## src/rtl/noc_pkg.sv

```systemverilog
// noc_pkg: shared port indices, header field positions and hop-code helpers for the PE/control mesh.
package noc_pkg;
  localparam int NPORT = 5;
  localparam logic [2:0] P_N = 3'd0;
  localparam logic [2:0] P_E = 3'd1;
  localparam logic [2:0] P_S = 3'd2;
  localparam logic [2:0] P_W = 3'd3;
  localparam logic [2:0] P_L = 3'd4;
  typedef enum logic {ROUTE_XY = 1'b0, ROUTE_YX = 1'b1} route_order_e;
  // Header is {dir_x, dir_y, x_hop[COL-1], y_hop[ROW-1], payload} from the MSB down.
  function automatic int x_msb(input int width);
    return width - 3;
  endfunction
  function automatic int x_lsb(input int width, input int col);
    return width - 1 - col;
  endfunction
  function automatic int y_lsb(input int width, input int col, input int row);
    return width - col - row;
  endfunction
  // Left-aligned thermometer: every set bit has a set bit directly above it within the field.
  function automatic logic is_thermo(input logic [31:0] v, input int w);
    logic [31:0] m;
    m = (32'd1 << (w - 1)) - 32'd1;
    return (v & ~(v >> 1) & m) == 32'd0;
  endfunction
endpackage

```

## src/rtl/router_in_fifo.sv

```systemverilog
// router_in_fifo: DEPTH-entry input buffer; pointers carry an extra MSB to tell full from empty.
module router_in_fifo #(
  parameter int WIDTH = 53,
  parameter int DEPTH = 4
) (
  input  logic             clk,
  input  logic             rst,
  input  logic             push,
  input  logic [WIDTH-1:0] push_data,
  input  logic             pop,
  output logic             full,
  output logic             empty,
  output logic [WIDTH-1:0] head
);
  localparam int AW = $clog2(DEPTH);
  logic [AW:0] wp_q, wp_d, rp_q, rp_d;
  logic [WIDTH-1:0] mem_q [DEPTH];
  logic [WIDTH-1:0] mem_d [DEPTH];
  assign empty = wp_q == rp_q;
  assign full = (wp_q[AW] != rp_q[AW]) && (wp_q[AW-1:0] == rp_q[AW-1:0]);
  assign head = mem_q[rp_q[AW-1:0]];
  always_comb begin
    mem_d = mem_q;
    if (push) mem_d[wp_q[AW-1:0]] = push_data;
    wp_d = wp_q + (AW+1)'(push);
    rp_d = rp_q + (AW+1)'(pop & !empty);
  end
  always_ff @(posedge clk or posedge rst)
    if (rst) begin
      wp_q <= '0;
      rp_q <= '0;
    end else begin
      wp_q <= wp_d;
      rp_q <= rp_d;
    end
  always_ff @(posedge clk) mem_q <= mem_d;
endmodule

```

## src/rtl/mesh_router_sync.sv

```systemverilog
// mesh_router_sync: 5-port clocked mesh router with input FIFOs, thermometer-hop routing,
// per-output round-robin arbitration and registered outputs.
module mesh_router_sync
  import noc_pkg::*;
#(
  parameter int ROW          = 4,
  parameter int COL          = 4,
  parameter int FILTER_WIDTH = 8,
  parameter int WIDTH        = 13 + 5 * FILTER_WIDTH,
  parameter int DEPTH        = 4,
  parameter int ROUTE_ORDER  = 0
) (
  input  logic                 clk,
  input  logic                 rst,
  input  logic [4:0]           in_valid,
  output logic [4:0]           in_ready,
  input  logic [5*WIDTH-1:0]   in_data,
  output logic [4:0]           out_valid,
  input  logic [4:0]           out_ready,
  output logic [5*WIDTH-1:0]   out_data,
  output logic                 err_pulse,
  output logic [7:0]           drop_cnt
);
  localparam int XH = x_msb(WIDTH);
  localparam int XL = x_lsb(WIDTH, COL);
  localparam int YH = XL - 1;
  localparam int YL = y_lsb(WIDTH, COL, ROW);
  localparam bit YX = ROUTE_ORDER == int'(ROUTE_YX);
  logic [4:0] full, empty, pop, bad, use_x, use_y, gnt, ld_ok;
  logic [4:0] out_valid_q, out_valid_d;
  logic [WIDTH-1:0] head [NPORT];
  logic [WIDTH-1:0] nflit [NPORT];
  logic [WIDTH-1:0] out_q [NPORT];
  logic [WIDTH-1:0] out_d [NPORT];
  logic [2:0] dst [NPORT];
  logic [2:0] win [NPORT];
  logic [2:0] ptr_q [NPORT];
  logic [2:0] ptr_d [NPORT];
  logic [3:0] t;
  logic [2:0] idx;
  logic err_q, err_d;
  logic [7:0] cnt_q, cnt_d;
  for (genvar g = 0; g < NPORT; g++) begin : g_port
    router_in_fifo #(.WIDTH(WIDTH), .DEPTH(DEPTH)) u_fifo (
      .clk(clk), .rst(rst),
      .push(in_valid[g] & !full[g]), .push_data(in_data[g*WIDTH +: WIDTH]),
      .pop(pop[g]), .full(full[g]), .empty(empty[g]), .head(head[g])
    );
    assign out_data[g*WIDTH +: WIDTH] = out_q[g];
  end
  assign in_ready = ~full;
  assign out_valid = out_valid_q;
  assign err_pulse = err_q;
  assign drop_cnt = cnt_q;
  always_comb
    for (int i = 0; i < NPORT; i++) begin
      nflit[i] = head[i];
      use_x[i] = |head[i][XH:XL] & (!YX | ~|head[i][YH:YL]);
      use_y[i] = |head[i][YH:YL] & !use_x[i];
      dst[i] = use_x[i] ? (head[i][WIDTH-1] ? P_E : P_W) : use_y[i] ? (head[i][WIDTH-2] ? P_N : P_S) : P_L;
      if (use_x[i]) nflit[i][XH:XL] = head[i][XH:XL] << 1;
      if (use_y[i]) nflit[i][YH:YL] = head[i][YH:YL] << 1;
      bad[i] = !empty[i] & (!is_thermo(32'(head[i][XH:XL]), COL - 1) |
                            !is_thermo(32'(head[i][YH:YL]), ROW - 1) | dst[i] == 3'(i));
    end
  // Scan from pointer+4 down to pointer so the request closest to the pointer wins last.
  always_comb begin
    t = '0;
    idx = '0;
    for (int o = 0; o < NPORT; o++) begin
      ld_ok[o] = !out_valid_q[o] | out_ready[o];
      gnt[o] = 1'b0;
      win[o] = '0;
      for (int k = NPORT - 1; k >= 0; k--) begin
        t = 4'(ptr_q[o]) + 4'(k);
        idx = t >= 4'd5 ? 3'(t - 4'd5) : 3'(t);
        if (!empty[idx] && !bad[idx] && dst[idx] == 3'(o) && ld_ok[o]) begin
          win[o] = idx;
          gnt[o] = 1'b1;
        end
      end
      out_valid_d[o] = gnt[o] | (out_valid_q[o] & !out_ready[o]);
      out_d[o] = gnt[o] ? nflit[win[o]] : out_q[o];
      ptr_d[o] = gnt[o] ? (win[o] == 3'd4 ? 3'd0 : win[o] + 3'd1) : ptr_q[o];
    end
    cnt_d = cnt_q;
    for (int i = 0; i < NPORT; i++) begin
      pop[i] = bad[i] | (!empty[i] & gnt[dst[i]] & win[dst[i]] == 3'(i));
      if (bad[i] && cnt_d != 8'hff) cnt_d = cnt_d + 8'd1;
    end
    err_d = |bad;
  end
  always_ff @(posedge clk or posedge rst)
    if (rst) begin
      out_valid_q <= '0;
      err_q <= 1'b0;
      cnt_q <= '0;
      for (int o = 0; o < NPORT; o++) begin
        out_q[o] <= '0;
        ptr_q[o] <= '0;
      end
    end else begin
      out_valid_q <= out_valid_d;
      err_q <= err_d;
      cnt_q <= cnt_d;
      for (int o = 0; o < NPORT; o++) begin
        out_q[o] <= out_d[o];
        ptr_q[o] <= ptr_d[o];
      end
    end
endmodule

```

## config.mk

```make
export PLATFORM = ihp-sg13g2
export DESIGN_NAME = mesh_router_sync
export DESIGN_NICKNAME = d
export VERILOG_FILES = /design/src/rtl/noc_pkg.sv /design/src/rtl/router_in_fifo.sv /design/src/rtl/mesh_router_sync.sv
export SDC_FILE = /design/constraint.sdc
export NUM_CORES = 2
export LEC_CHECK = 0
export BUFFER_PORTS_ARGS = -buffer_cell sg13g2_buf_4
export CAP_MARGIN = 20
export CORE_ASPECT_RATIO = 1.1
export CORE_MARGIN = 24
export CORE_UTILIZATION = 55
export CTS_BUF_LIST = sg13g2_buf_4 sg13g2_buf_8
export DETAILED_ROUTE_END_ITERATION = 7
export PLACE_DENSITY_LB_ADDON = 0.2
export SYNTH_ARGS = -nofsm -noshare
export SYNTH_HDL_FRONTEND = slang
export SYNTH_HIERARCHICAL = 1
export SYNTH_SLANG_ARGS = --single-unit
```

## constraint.sdc

```tcl
create_clock -name clk -period 7.2 [get_ports clk]
set_input_delay 0 -clock clk [delete_from_list [all_inputs] [get_ports clk]]
set_output_delay 0 -clock clk [all_outputs]
set_load 0.005 [all_outputs]
```

## ihp-sg13g2_excerpts/config.mk

```make
# Excerpt of ihp-sg13g2/config.mk
# The design's config.mk overrides what is set with ?=.
export DONT_USE_CELLS += \
sg13g2_lgcp_1 \
sg13g2_sighold \
sg13g2_slgcp_1 \
sg13g2_dfrbp_2
export CORE_MARGIN ?= 17.5
export PLACE_DENSITY ?= 0.65
export MIN_ROUTING_LAYER    ?= Metal2
export MAX_ROUTING_LAYER    ?= Metal5
```

## ihp-sg13g2_excerpts/tech.lef

```lef
# Excerpt of ihp-sg13g2/lef/sg13g2_tech.lef
LAYER Metal2
  TYPE ROUTING ;
  DIRECTION VERTICAL ;
  PITCH 0.48 ;
  WIDTH 0.20 ;
END Metal2
LAYER Metal3
  TYPE ROUTING ;
  DIRECTION HORIZONTAL ;
  PITCH 0.42 ;
  WIDTH 0.20 ;
END Metal3
LAYER Metal4
  TYPE ROUTING ;
  DIRECTION VERTICAL ;
  PITCH 0.48 ;
  WIDTH 0.20 ;
END Metal4
LAYER Metal5
  TYPE ROUTING ;
  DIRECTION HORIZONTAL ;
  PITCH 0.42 ;
  WIDTH 0.20 ;
END Metal5
# Excerpt of ihp-sg13g2/lef/sg13g2_stdcell.lef
SITE CoreSite
  CLASS CORE ;
  SIZE 0.48 BY 3.78 ;
END CoreSite
```

## ihp-sg13g2_excerpts/setRC.tcl

```tcl
# Excerpt of ihp-sg13g2/setRC.tcl
# Resistance in kohm and capacitance in pF, per um of wire. Final timing uses extracted values instead.
set_layer_rc -layer Metal2 -resistance 2.53519E-03 -capacitance 1.69121E-04
set_layer_rc -layer Metal3 -resistance 1.54329E-03 -capacitance 1.82832E-04
set_layer_rc -layer Metal4 -resistance 6.31424E-04 -capacitance 1.66454E-04
set_layer_rc -layer Metal5 -resistance 6.84051E-04 -capacitance 8.57431E-05
set_wire_rc -signal -resistance 2.07259E-03 -capacitance 1.73072E-04
set_wire_rc -clock -resistance 2.48603E-03 -capacitance 1.44812E-04
```

## ihp-sg13g2_excerpts/cells.lib

```liberty
/* An excerpt, not the whole library; the values are those that the flow read. Cells: for some kinds
   of gate, the type with the most total area after synthesis. It also covers part of the worst
   setup path after layout. Some of that path's arcs have their delay table, in full. Further tables
   are examples, with their first few index points only. Other cells, attributes and tables are
   omitted. */
/* ihp-sg13g2/lib/sg13g2_stdcell_typ_1p20V_25C.lib */
library (sg13g2_stdcell_typ_1p20V_25C) {
  delay_model : table_lookup;
  capacitive_load_unit (1,pf);
  leakage_power_unit : "1pW";
  time_unit : "1ns";
  voltage_unit : "1V";
  nom_temperature : 25;
  nom_voltage : 1.2;
  operating_conditions (sg13g2_stdcell_typ_1p20V_25C) {
    process : 1;
    temperature : 25;
    voltage : 1.2;
  }
  power_lut_template (POWER_7x7ds1) {
    variable_1 : input_transition_time;
    variable_2 : total_output_net_capacitance;
  }
  lu_table_template (TIMING_DELAY_7x7ds1) {
    variable_1 : input_net_transition;
    variable_2 : total_output_net_capacitance;
  }
  power_lut_template (passive_POWER_7x1ds1) {
    variable_1 : input_transition_time;
  }
  cell (sg13g2_buf_8) {
    area : 23.5872;
    cell_leakage_power : 692.69;
    pin (X) {
      direction : "output";
      function : "A";
    }
    pin (A) {
      direction : "input";
      capacitance : 0.00856578;
    }
  }
  cell (sg13g2_dfrbpq_1) {
    area : 48.9888;
    cell_leakage_power : 510.516;
    pin (Q) {
      direction : "output";
      function : "IQ";
    }
    pin (CLK) {
      direction : "input";
      capacitance : 0.00276968;
      internal_power () {
        rise_power (passive_POWER_7x1ds1) {
          index_1 ("0.0186, 0.0966, 0.174");
          values ( \
            "0.0110468, 0.0106605, 0.0106869" \
          );
        }
      }
    }
    pin (D) {
      direction : "input";
      capacitance : 0.00141962;
    }
    pin (RESET_B) {
      direction : "input";
      capacitance : 0.00508666;
    }
    ff (IQ,IQN) {
      clear : "RESET_B'";
      clocked_on : "CLK";
      next_state : "D";
    }
  }
  cell (sg13g2_mux2_1) {
    area : 18.144;
    cell_leakage_power : 246.339;
    pin (X) {
      direction : "output";
      function : "(!S*A0)+(S*A1)";
      internal_power () {
        related_pin : "S";
        rise_power (POWER_7x7ds1) {
          index_1 ("0.0186, 0.0966, 0.174");
          index_2 ("0.001, 0.0234, 0.039");
          values ( \
            "0.00907677, 0.00945737, 0.00948487", \
            "0.00898543, 0.00934673, 0.00940513", \
            "0.00895423, 0.00924473, 0.00930633" \
          );
        }
      }
    }
    pin (A0) {
      direction : "input";
      capacitance : 0.00278055;
    }
    pin (A1) {
      direction : "input";
      capacitance : 0.00288461;
    }
    pin (S) {
      direction : "input";
      capacitance : 0.00505031;
    }
  }
  cell (sg13g2_mux4_1) {
    area : 38.1024;
    pin (X) {
      direction : "output";
      function : "(A0*(!S0*!S1))+(A1*(S0*!S1))+(A2*(!S0*S1))+(A3*(S0*S1))";
      timing () {
        related_pin : "A1";
        timing_sense : positive_unate;
        timing_type : combinational;
        cell_fall (TIMING_DELAY_7x7ds1) {
          index_1 ("0.0186, 0.0966, 0.174, 0.3294, 0.6408, 1.263, 2.5074");
          index_2 ("0.001, 0.0234, 0.039, 0.0648, 0.108, 0.18, 0.3");
          values ( \
            "0.161784, 0.241322, 0.280499, 0.340712, 0.43776, 0.597447, 0.862654", \
            "0.192336, 0.271941, 0.311543, 0.371484, 0.468442, 0.628528, 0.893394", \
            "0.216692, 0.296882, 0.336367, 0.396693, 0.493791, 0.653457, 0.920638", \
            "0.256637, 0.339078, 0.379203, 0.440079, 0.53723, 0.697211, 0.962652", \
            "0.315771, 0.403541, 0.445125, 0.50648, 0.6045, 0.764635, 1.03021", \
            "0.395719, 0.493291, 0.53735, 0.601182, 0.699297, 0.859966, 1.12575", \
            "0.497714, 0.614006, 0.662082, 0.730227, 0.83108, 0.993631, 1.25928" \
          );
        }
      }
    }
    pin (A0) {
      direction : "input";
      capacitance : 0.0027824;
    }
    pin (A1) {
      direction : "input";
      capacitance : 0.00275974;
    }
    pin (A2) {
      direction : "input";
      capacitance : 0.00278105;
    }
    pin (A3) {
      direction : "input";
      capacitance : 0.00284281;
    }
    pin (S0) {
      direction : "input";
      capacitance : 0.00824878;
    }
    pin (S1) {
      direction : "input";
      capacitance : 0.00501805;
    }
  }
  cell (sg13g2_nand3b_1) {
    area : 12.7008;
    pin (Y) {
      direction : "output";
      function : "!(!A_N*B*C)";
      timing () {
        related_pin : "A_N";
        timing_sense : positive_unate;
        timing_type : combinational;
        cell_fall (TIMING_DELAY_7x7ds1) {
          index_1 ("0.0186, 0.0966, 0.174, 0.3294, 0.6408, 1.263, 2.5074");
          index_2 ("0.001, 0.0234, 0.039, 0.0648, 0.108, 0.18, 0.3");
          values ( \
            "0.0761481, 0.214057, 0.307378, 0.461502, 0.71923, 1.14883, 1.86472", \
            "0.107709, 0.245637, 0.339225, 0.493611, 0.751407, 1.18122, 1.89755", \
            "0.127132, 0.265134, 0.35891, 0.513288, 0.772956, 1.2013, 1.91731", \
            "0.155041, 0.292877, 0.386609, 0.541097, 0.799201, 1.22905, 1.94541", \
            "0.192686, 0.330485, 0.424028, 0.578499, 0.836764, 1.26663, 1.98261", \
            "0.239366, 0.381156, 0.473999, 0.627672, 0.88559, 1.31557, 2.03175", \
            "0.293573, 0.447047, 0.540555, 0.693723, 0.950757, 1.38022, 2.09688" \
          );
        }
      }
    }
    pin (A_N) {
      direction : "input";
      capacitance : 0.00222256;
    }
    pin (B) {
      direction : "input";
      capacitance : 0.00297309;
    }
    pin (C) {
      direction : "input";
      capacitance : 0.00298984;
    }
  }
  cell (sg13g2_nor2_1) {
    area : 7.2576;
    cell_leakage_power : 82.9235;
    pin (Y) {
      direction : "output";
      function : "!(A+B)";
    }
    pin (A) {
      direction : "input";
      capacitance : 0.00304068;
    }
    pin (B) {
      direction : "input";
      capacitance : 0.00291906;
    }
  }
  cell (sg13g2_o21ai_1) {
    area : 9.072;
    cell_leakage_power : 126.64;
    pin (Y) {
      direction : "output";
      function : "!((A1+A2)*B1)";
    }
    pin (A1) {
      direction : "input";
      capacitance : 0.00337155;
    }
    pin (A2) {
      direction : "input";
      capacitance : 0.0033406;
    }
    pin (B1) {
      direction : "input";
      capacitance : 0.00320963;
    }
  }
}
```

Use of the excerpt's cells after synthesis
{ "synth_cell_usage": {"columns": ["cell", "n", "total_area_um2"], "rows": [
  ["dfrbpq_1", 1378, 67506.6],
  ["mux2_1", 1385, 25129.4],
  ["mux4_1", 315, 12002.3],
  ["buf_8", 146, 3443.7],
  ["nor2_1", 400, 2903.0],
  ["o21ai_1", 251, 2277.1],
  ["nand3b_1", 15, 190.5],
  ["types not in the excerpt (32)", 1747, 18800.1],
  ["total", 5637, 132252.8]
]} }

Worst setup path after layout, arc by arc
With extracted wires. A load is pins plus wire; the timer also models wire resistance, so a delay can differ from the table's value at that load.
{ "layout_path_start": {"path_type": "reg-to-reg", "launch_clock_arrival_ns": 0.5020} }
{ "layout_path_arcs": {"columns": ["cell", "pins", "edges", "wire_delay_in_ns", "input_transition_ns", "load_cap_pF", "arc_delay_ns", "t_out_ns"], "rows": [
  ["dfrbpq_1", "CLK to Q", "rise to rise", 0.0000, 0.0341, 0.0440, 0.2860, 0.7880],
  ["buf_1", "A to X", "rise to rise", 0.0002, 0.1830, 0.0760, 0.3183, 1.1065],
  ["buf_1", "A to X", "rise to rise", 0.0019, 0.3130, 0.0437, 0.2557, 1.3641],
  ["mux4_1", "S0 to X", "rise to fall", 0.0002, 0.1836, 0.0343, 0.3697, 1.7340],
  ["nor3_1", "A to Y", "fall to rise", 0.0014, 0.1308, 0.0502, 0.5467, 2.2821],
  ["nor2_1", "B to Y", "rise to fall", 0.0010, 0.6414, 0.0238, 0.2829, 2.5660],
  ["nand3b_1", "A_N to Y", "fall to fall", 0.0002, 0.2035, 0.0210, 0.2555, 2.8217],
  ["mux2_1", "A0 to X", "fall to fall", 0.0005, 0.2064, 0.0048, 0.1735, 2.9957],
  ["mux4_1", "A1 to X", "fall to fall", 0.0000, 0.0477, 0.0087, 0.2004, 3.1961],
  ["nor2b_1", "A to Y", "fall to rise", 0.0002, 0.0552, 0.0380, 0.2683, 3.4646],
  ["nor3_1", "B to Y", "rise to fall", 0.0009, 0.3217, 0.0075, 0.1257, 3.5911],
  ["a221oi_1", "B1 to Y", "fall to rise", 0.0001, 0.0866, 0.0616, 0.6581, 4.2493],
  ["buf_1", "A to X", "rise to rise", 0.0000, 0.8086, 0.0495, 0.3380, 4.5873],
  ["buf_1", "A to X", "rise to rise", 0.0002, 0.2096, 0.0460, 0.2401, 4.8277],
  ["buf_1", "A to X", "rise to rise", 0.0016, 0.1927, 0.0420, 0.2262, 5.0554],
  ["nand4_1", "B to Y", "rise to fall", 0.0010, 0.1766, 0.0141, 0.2307, 5.2872],
  ["nand3_1", "C to Y", "fall to rise", 0.0002, 0.2117, 0.0083, 0.1187, 5.4060],
  ["nand2_1", "B to Y", "rise to fall", 0.0001, 0.0860, 0.0036, 0.0683, 5.4745],
  ["o21ai_1", "B1 to Y", "fall to rise", 0.0000, 0.0405, 0.0034, 0.0418, 5.5163]
]} }
{ "layout_path_end": {"t_arrival_ns": 5.5163, "required_ns": 7.5632, "slack_ns": 2.0469} }

==> reports/results.tsv <==
stage	metric	value	unit
run_status	failing checks	max-fanout violations	
sta	worst slew pin tran	0.816	ns
die	# IOs	561	
cells_and_area	Area Overhead vs Synth	17.5	%
cts	total CTS buffers	222	
die	die width	516	um
yosys	mapped cell area	132000	um2
grt	initial antenna violation count	25	
run_status	status	complete, but fails checks	
detailed_routing	DRT iter0 DRCs	3895	
yosys	warnings from Yosys	8	
cells_and_area	most frequent cells in the layout	1385 x mux2_1, 1378 x dfrbpq_1, 1060 x tiehi	
cts	root buffer cell	buf_8	
detailed_routing	Metal3 wire length	155000	um
worst_setup_path	FF-to-FF Start	g_port[2].u_fifo/rp_q[0]	
detailed_routing	via/cell ratio	6.69	
worst_setup_path	Arr. time, crit path	5.52	ns
run	Max Cap Viol	0	
cts	clock buffer depth	4	
detailed_routing	drc violations	0	
cells_and_area	nets	8141	
yosys	number of synthesized register bits	1378	
sta	Max Clk Rate	0.194	GHz
cells_and_area	total area of sequential cells	67500	um2
detailed_routing	Metal2 Wirelength	162000	um
sta	Max Transition Viols Final	0	
placed_design	pre-CTS WS	2.22	ns
cells_and_area	share of cells above drive strength 1	0.107	
grt	first-pass GRT wire length	472000	um
placed_design	DP Cell Count	7202	
die	Well Taps	0	
yosys	Yosys top cell area share	0.510	
worst_setup_path	R2R Setup Slk	2.05	ns
worst_setup_path	critical-path cell list	buf_1 > buf_1 > mux4_1 > nor3_1 > nor2_1 > nand3b_1 > mux2_1 > mux4_1 > nor2b_1 > nor3_1 > a221oi_1 > buf_1 > buf_1 > buf_1 > nand4_1 > nand3_1 > nand2_1 > o21ai_1	
cts	# clock sinks	1378	
cells_and_area	leading cell type in the layout, fill and taps excluded	mux2_1	
yosys	Seq/Total Area, Yosys	0.510	
cells_and_area	Filler cells	10700	
die	Initial Util	0.554	
cts	worst skew pair latency	0.52	ns
worst_setup_path	nature of the critical path endpoint	flip-flop	
placed_design	# port buffers	555	
worst_setup_path	crit path kind	flip-flop to flip-flop	
worst_setup_path	Most common cell on crit path	buf_1	
cts	Post-CTS Resized	0	
placed_design	Routability Congestion	0.600	
die	FP Rows	135	
sta	max-fanout violation count	1	
grt	total track usage	0.145	
grt	vias in the first global route	53900	
placed_design	detailed placer's ending HPWL	268000	um
yosys	post-synth cell types	39	
sta	TNS Setup	0	ns
yosys	Synth Instances	5637	
cts	CTS H-Tree Depth	5	
worst_setup_path	Worst Setup SP	g_port[2].u_fifo/rp_q[0]	
detailed_routing	Vias	52700	
worst_setup_path	CP max stage delay	0.66	ns
grt	largest net degree at the start of global routing	17	
cts	clock-pin slew on the worst setup and hold paths	0.03	ns
worst_setup_path	CP required	7.56	ns
detailed_routing	Avg WL per Cell	42.9	um
worst_setup_path	Worst Setup Start Kind	flip-flop	
worst_setup_path	slowest CP cell	a221oi_1	
detailed_routing	uppermost routed layer	Metal5	
yosys	Most used DFF post-synth	dfrbpq_1	
die	die area	290000	um2
detailed_routing	Routed WL	338000	um
cells_and_area	Post-Layout Cell Count	7885	
worst_hold_path	Hold WC Path Type	input pin to flip-flop	
cells_and_area	Multi-input gate area	54800	um2
sta	final setup violation count	0	
yosys	mean post-synth cell area	23.5	um2
worst_setup_path	R2R depth	18	
yosys	Area contributors post-synth	dfrbpq_1 51%, mux2_1 19%, mux4_1 9.1%	
cells_and_area	share of the core filled with cells	0.651	
die	Die Ht	562	um
worst_setup_path	top fanout value on the critical path	8	
sta	Final Cycle Share	0.716	
detailed_routing	DR pass1 iterations	6	
worst_hold_path	Hold Crit Start	in_data[22]	
die	core area	239000	um2
detailed_routing	Detail Route Antenna Nets	0	
cts	TritonCTS clock tree	done	
yosys	cell taking the most area after synthesis	dfrbpq_1	
grt	GR Overflow Total	0	
sta	final hold violation count	0	
sta	fin worst setup slack	2.05	ns
detailed_routing	wire length on Metal4	19000	um
worst_setup_path	CP endpoint	g_port[3].u_fifo/rp_q[2]	
sta	Final Skew	0.0344	ns
sta	RSZ-0062 raised after global routing	no	
worst_setup_path	RR Endpoint	g_port[3].u_fifo/rp_q[2]	
sta	Slew HR	0.674	
sta	crit path time final	5.15	ns
[synth_stat cells, drive strengths merged (26+ instances only)]
library cell,number
mux2,1385
dfrbpq,1378
buf,588
nor2,411
mux4,315
o21ai,251
a21oi,211
inv,125
nand2,115
a22oi,114
a221oi,92
nand2b,87
nand3,79
nor2b,74
nor3,66
nor4,66
and2,51
xnor2,46
a21o,32
nand4,28
or2,27
and3,26
[registers in the layout, summed over array words and instances, names as in the netlist]
register / flops
out_data: 260
g_port.u_fifo/mem_q: 1060
g_port.u_fifo/wp_q: 15
out_valid: 5
err_pulse: 1
ptr_q: 14
g_port.u_fifo/rp_q: 15
drop_cnt: 8
[cell families (layout without fill, tap and decap cells)]
logic type | count (synthesis) | count (layout) | share of synthesized area
mux | 1700 | 1700 | 0.281
flops | 1378 | 1378 | 0.510
simple gates | 1086 | 1086 | 0.0729
buf+inv | 713 | 1897 | 0.0750
compound gates | 700 | 700 | 0.0546
xor+xnor | 54 | 54 | 0.00593
other cells | 6 | 1070 | 0.000329
[metal layers]
metal | GRT usage | vias up
Metal1 | - | 25300
Metal2 | 0.330 | 25300
Metal3 | 0.244 | 2002
Metal4 | 0.0118 | 148
Metal5 | 0.00119 | -
[how the worst min path moves through the flow]
stage / end / cells after the start
floorplan: g_port[0].u_fifo/mem_q[106] / 1
global placement: g_port[1].u_fifo/mem_q[5] / 2
detailed placement: g_port[4].u_fifo/mem_q[145] / 2
CTS: g_port[0].u_fifo/mem_q[31] / 3
global route: g_port[0].u_fifo/mem_q[22] / 3
finish: g_port[0].u_fifo/mem_q[22] / 3
[layout make-up]
cell class,count,area share
multi-input cells,3540,0.353
tie cells,1065,0.0497
clock buffers,235,0.0357
inverters,125,0.00438
repair buffers,1532,0.123
flip-flops and latches,1378,0.434
diodes,5,0.000175
clock inverters,5,0.000187
[what timing repair did]
item	CTS	global route
hold endpoints to repair	1106	350
hold buffers	324	114
setup buffers	0	0
endpoints found under the setup margin	0	0
[worst max-delay path, delay by kind of cell, from the launching register on]
family	cells	cell delay [ns]
simple gates	8	1.91
buf+inv	5	1.39
mux	3	0.74
compound gates	2	0.70
flops	1	0.29
[stage by stage]
step	hold slack (ns)	cell area (um2)
after floorplan	0.129	140000
after global placement	0.205	143000
after detailed placement	0.206	143000
after CTS	0.000139	154000
after global routing	-0.0246	155000
final	0.0997	155000
Power is left out: the tool's default activity adds up to more than one toggle a clock period on the data nets, which glitch-free logic cannot reach.
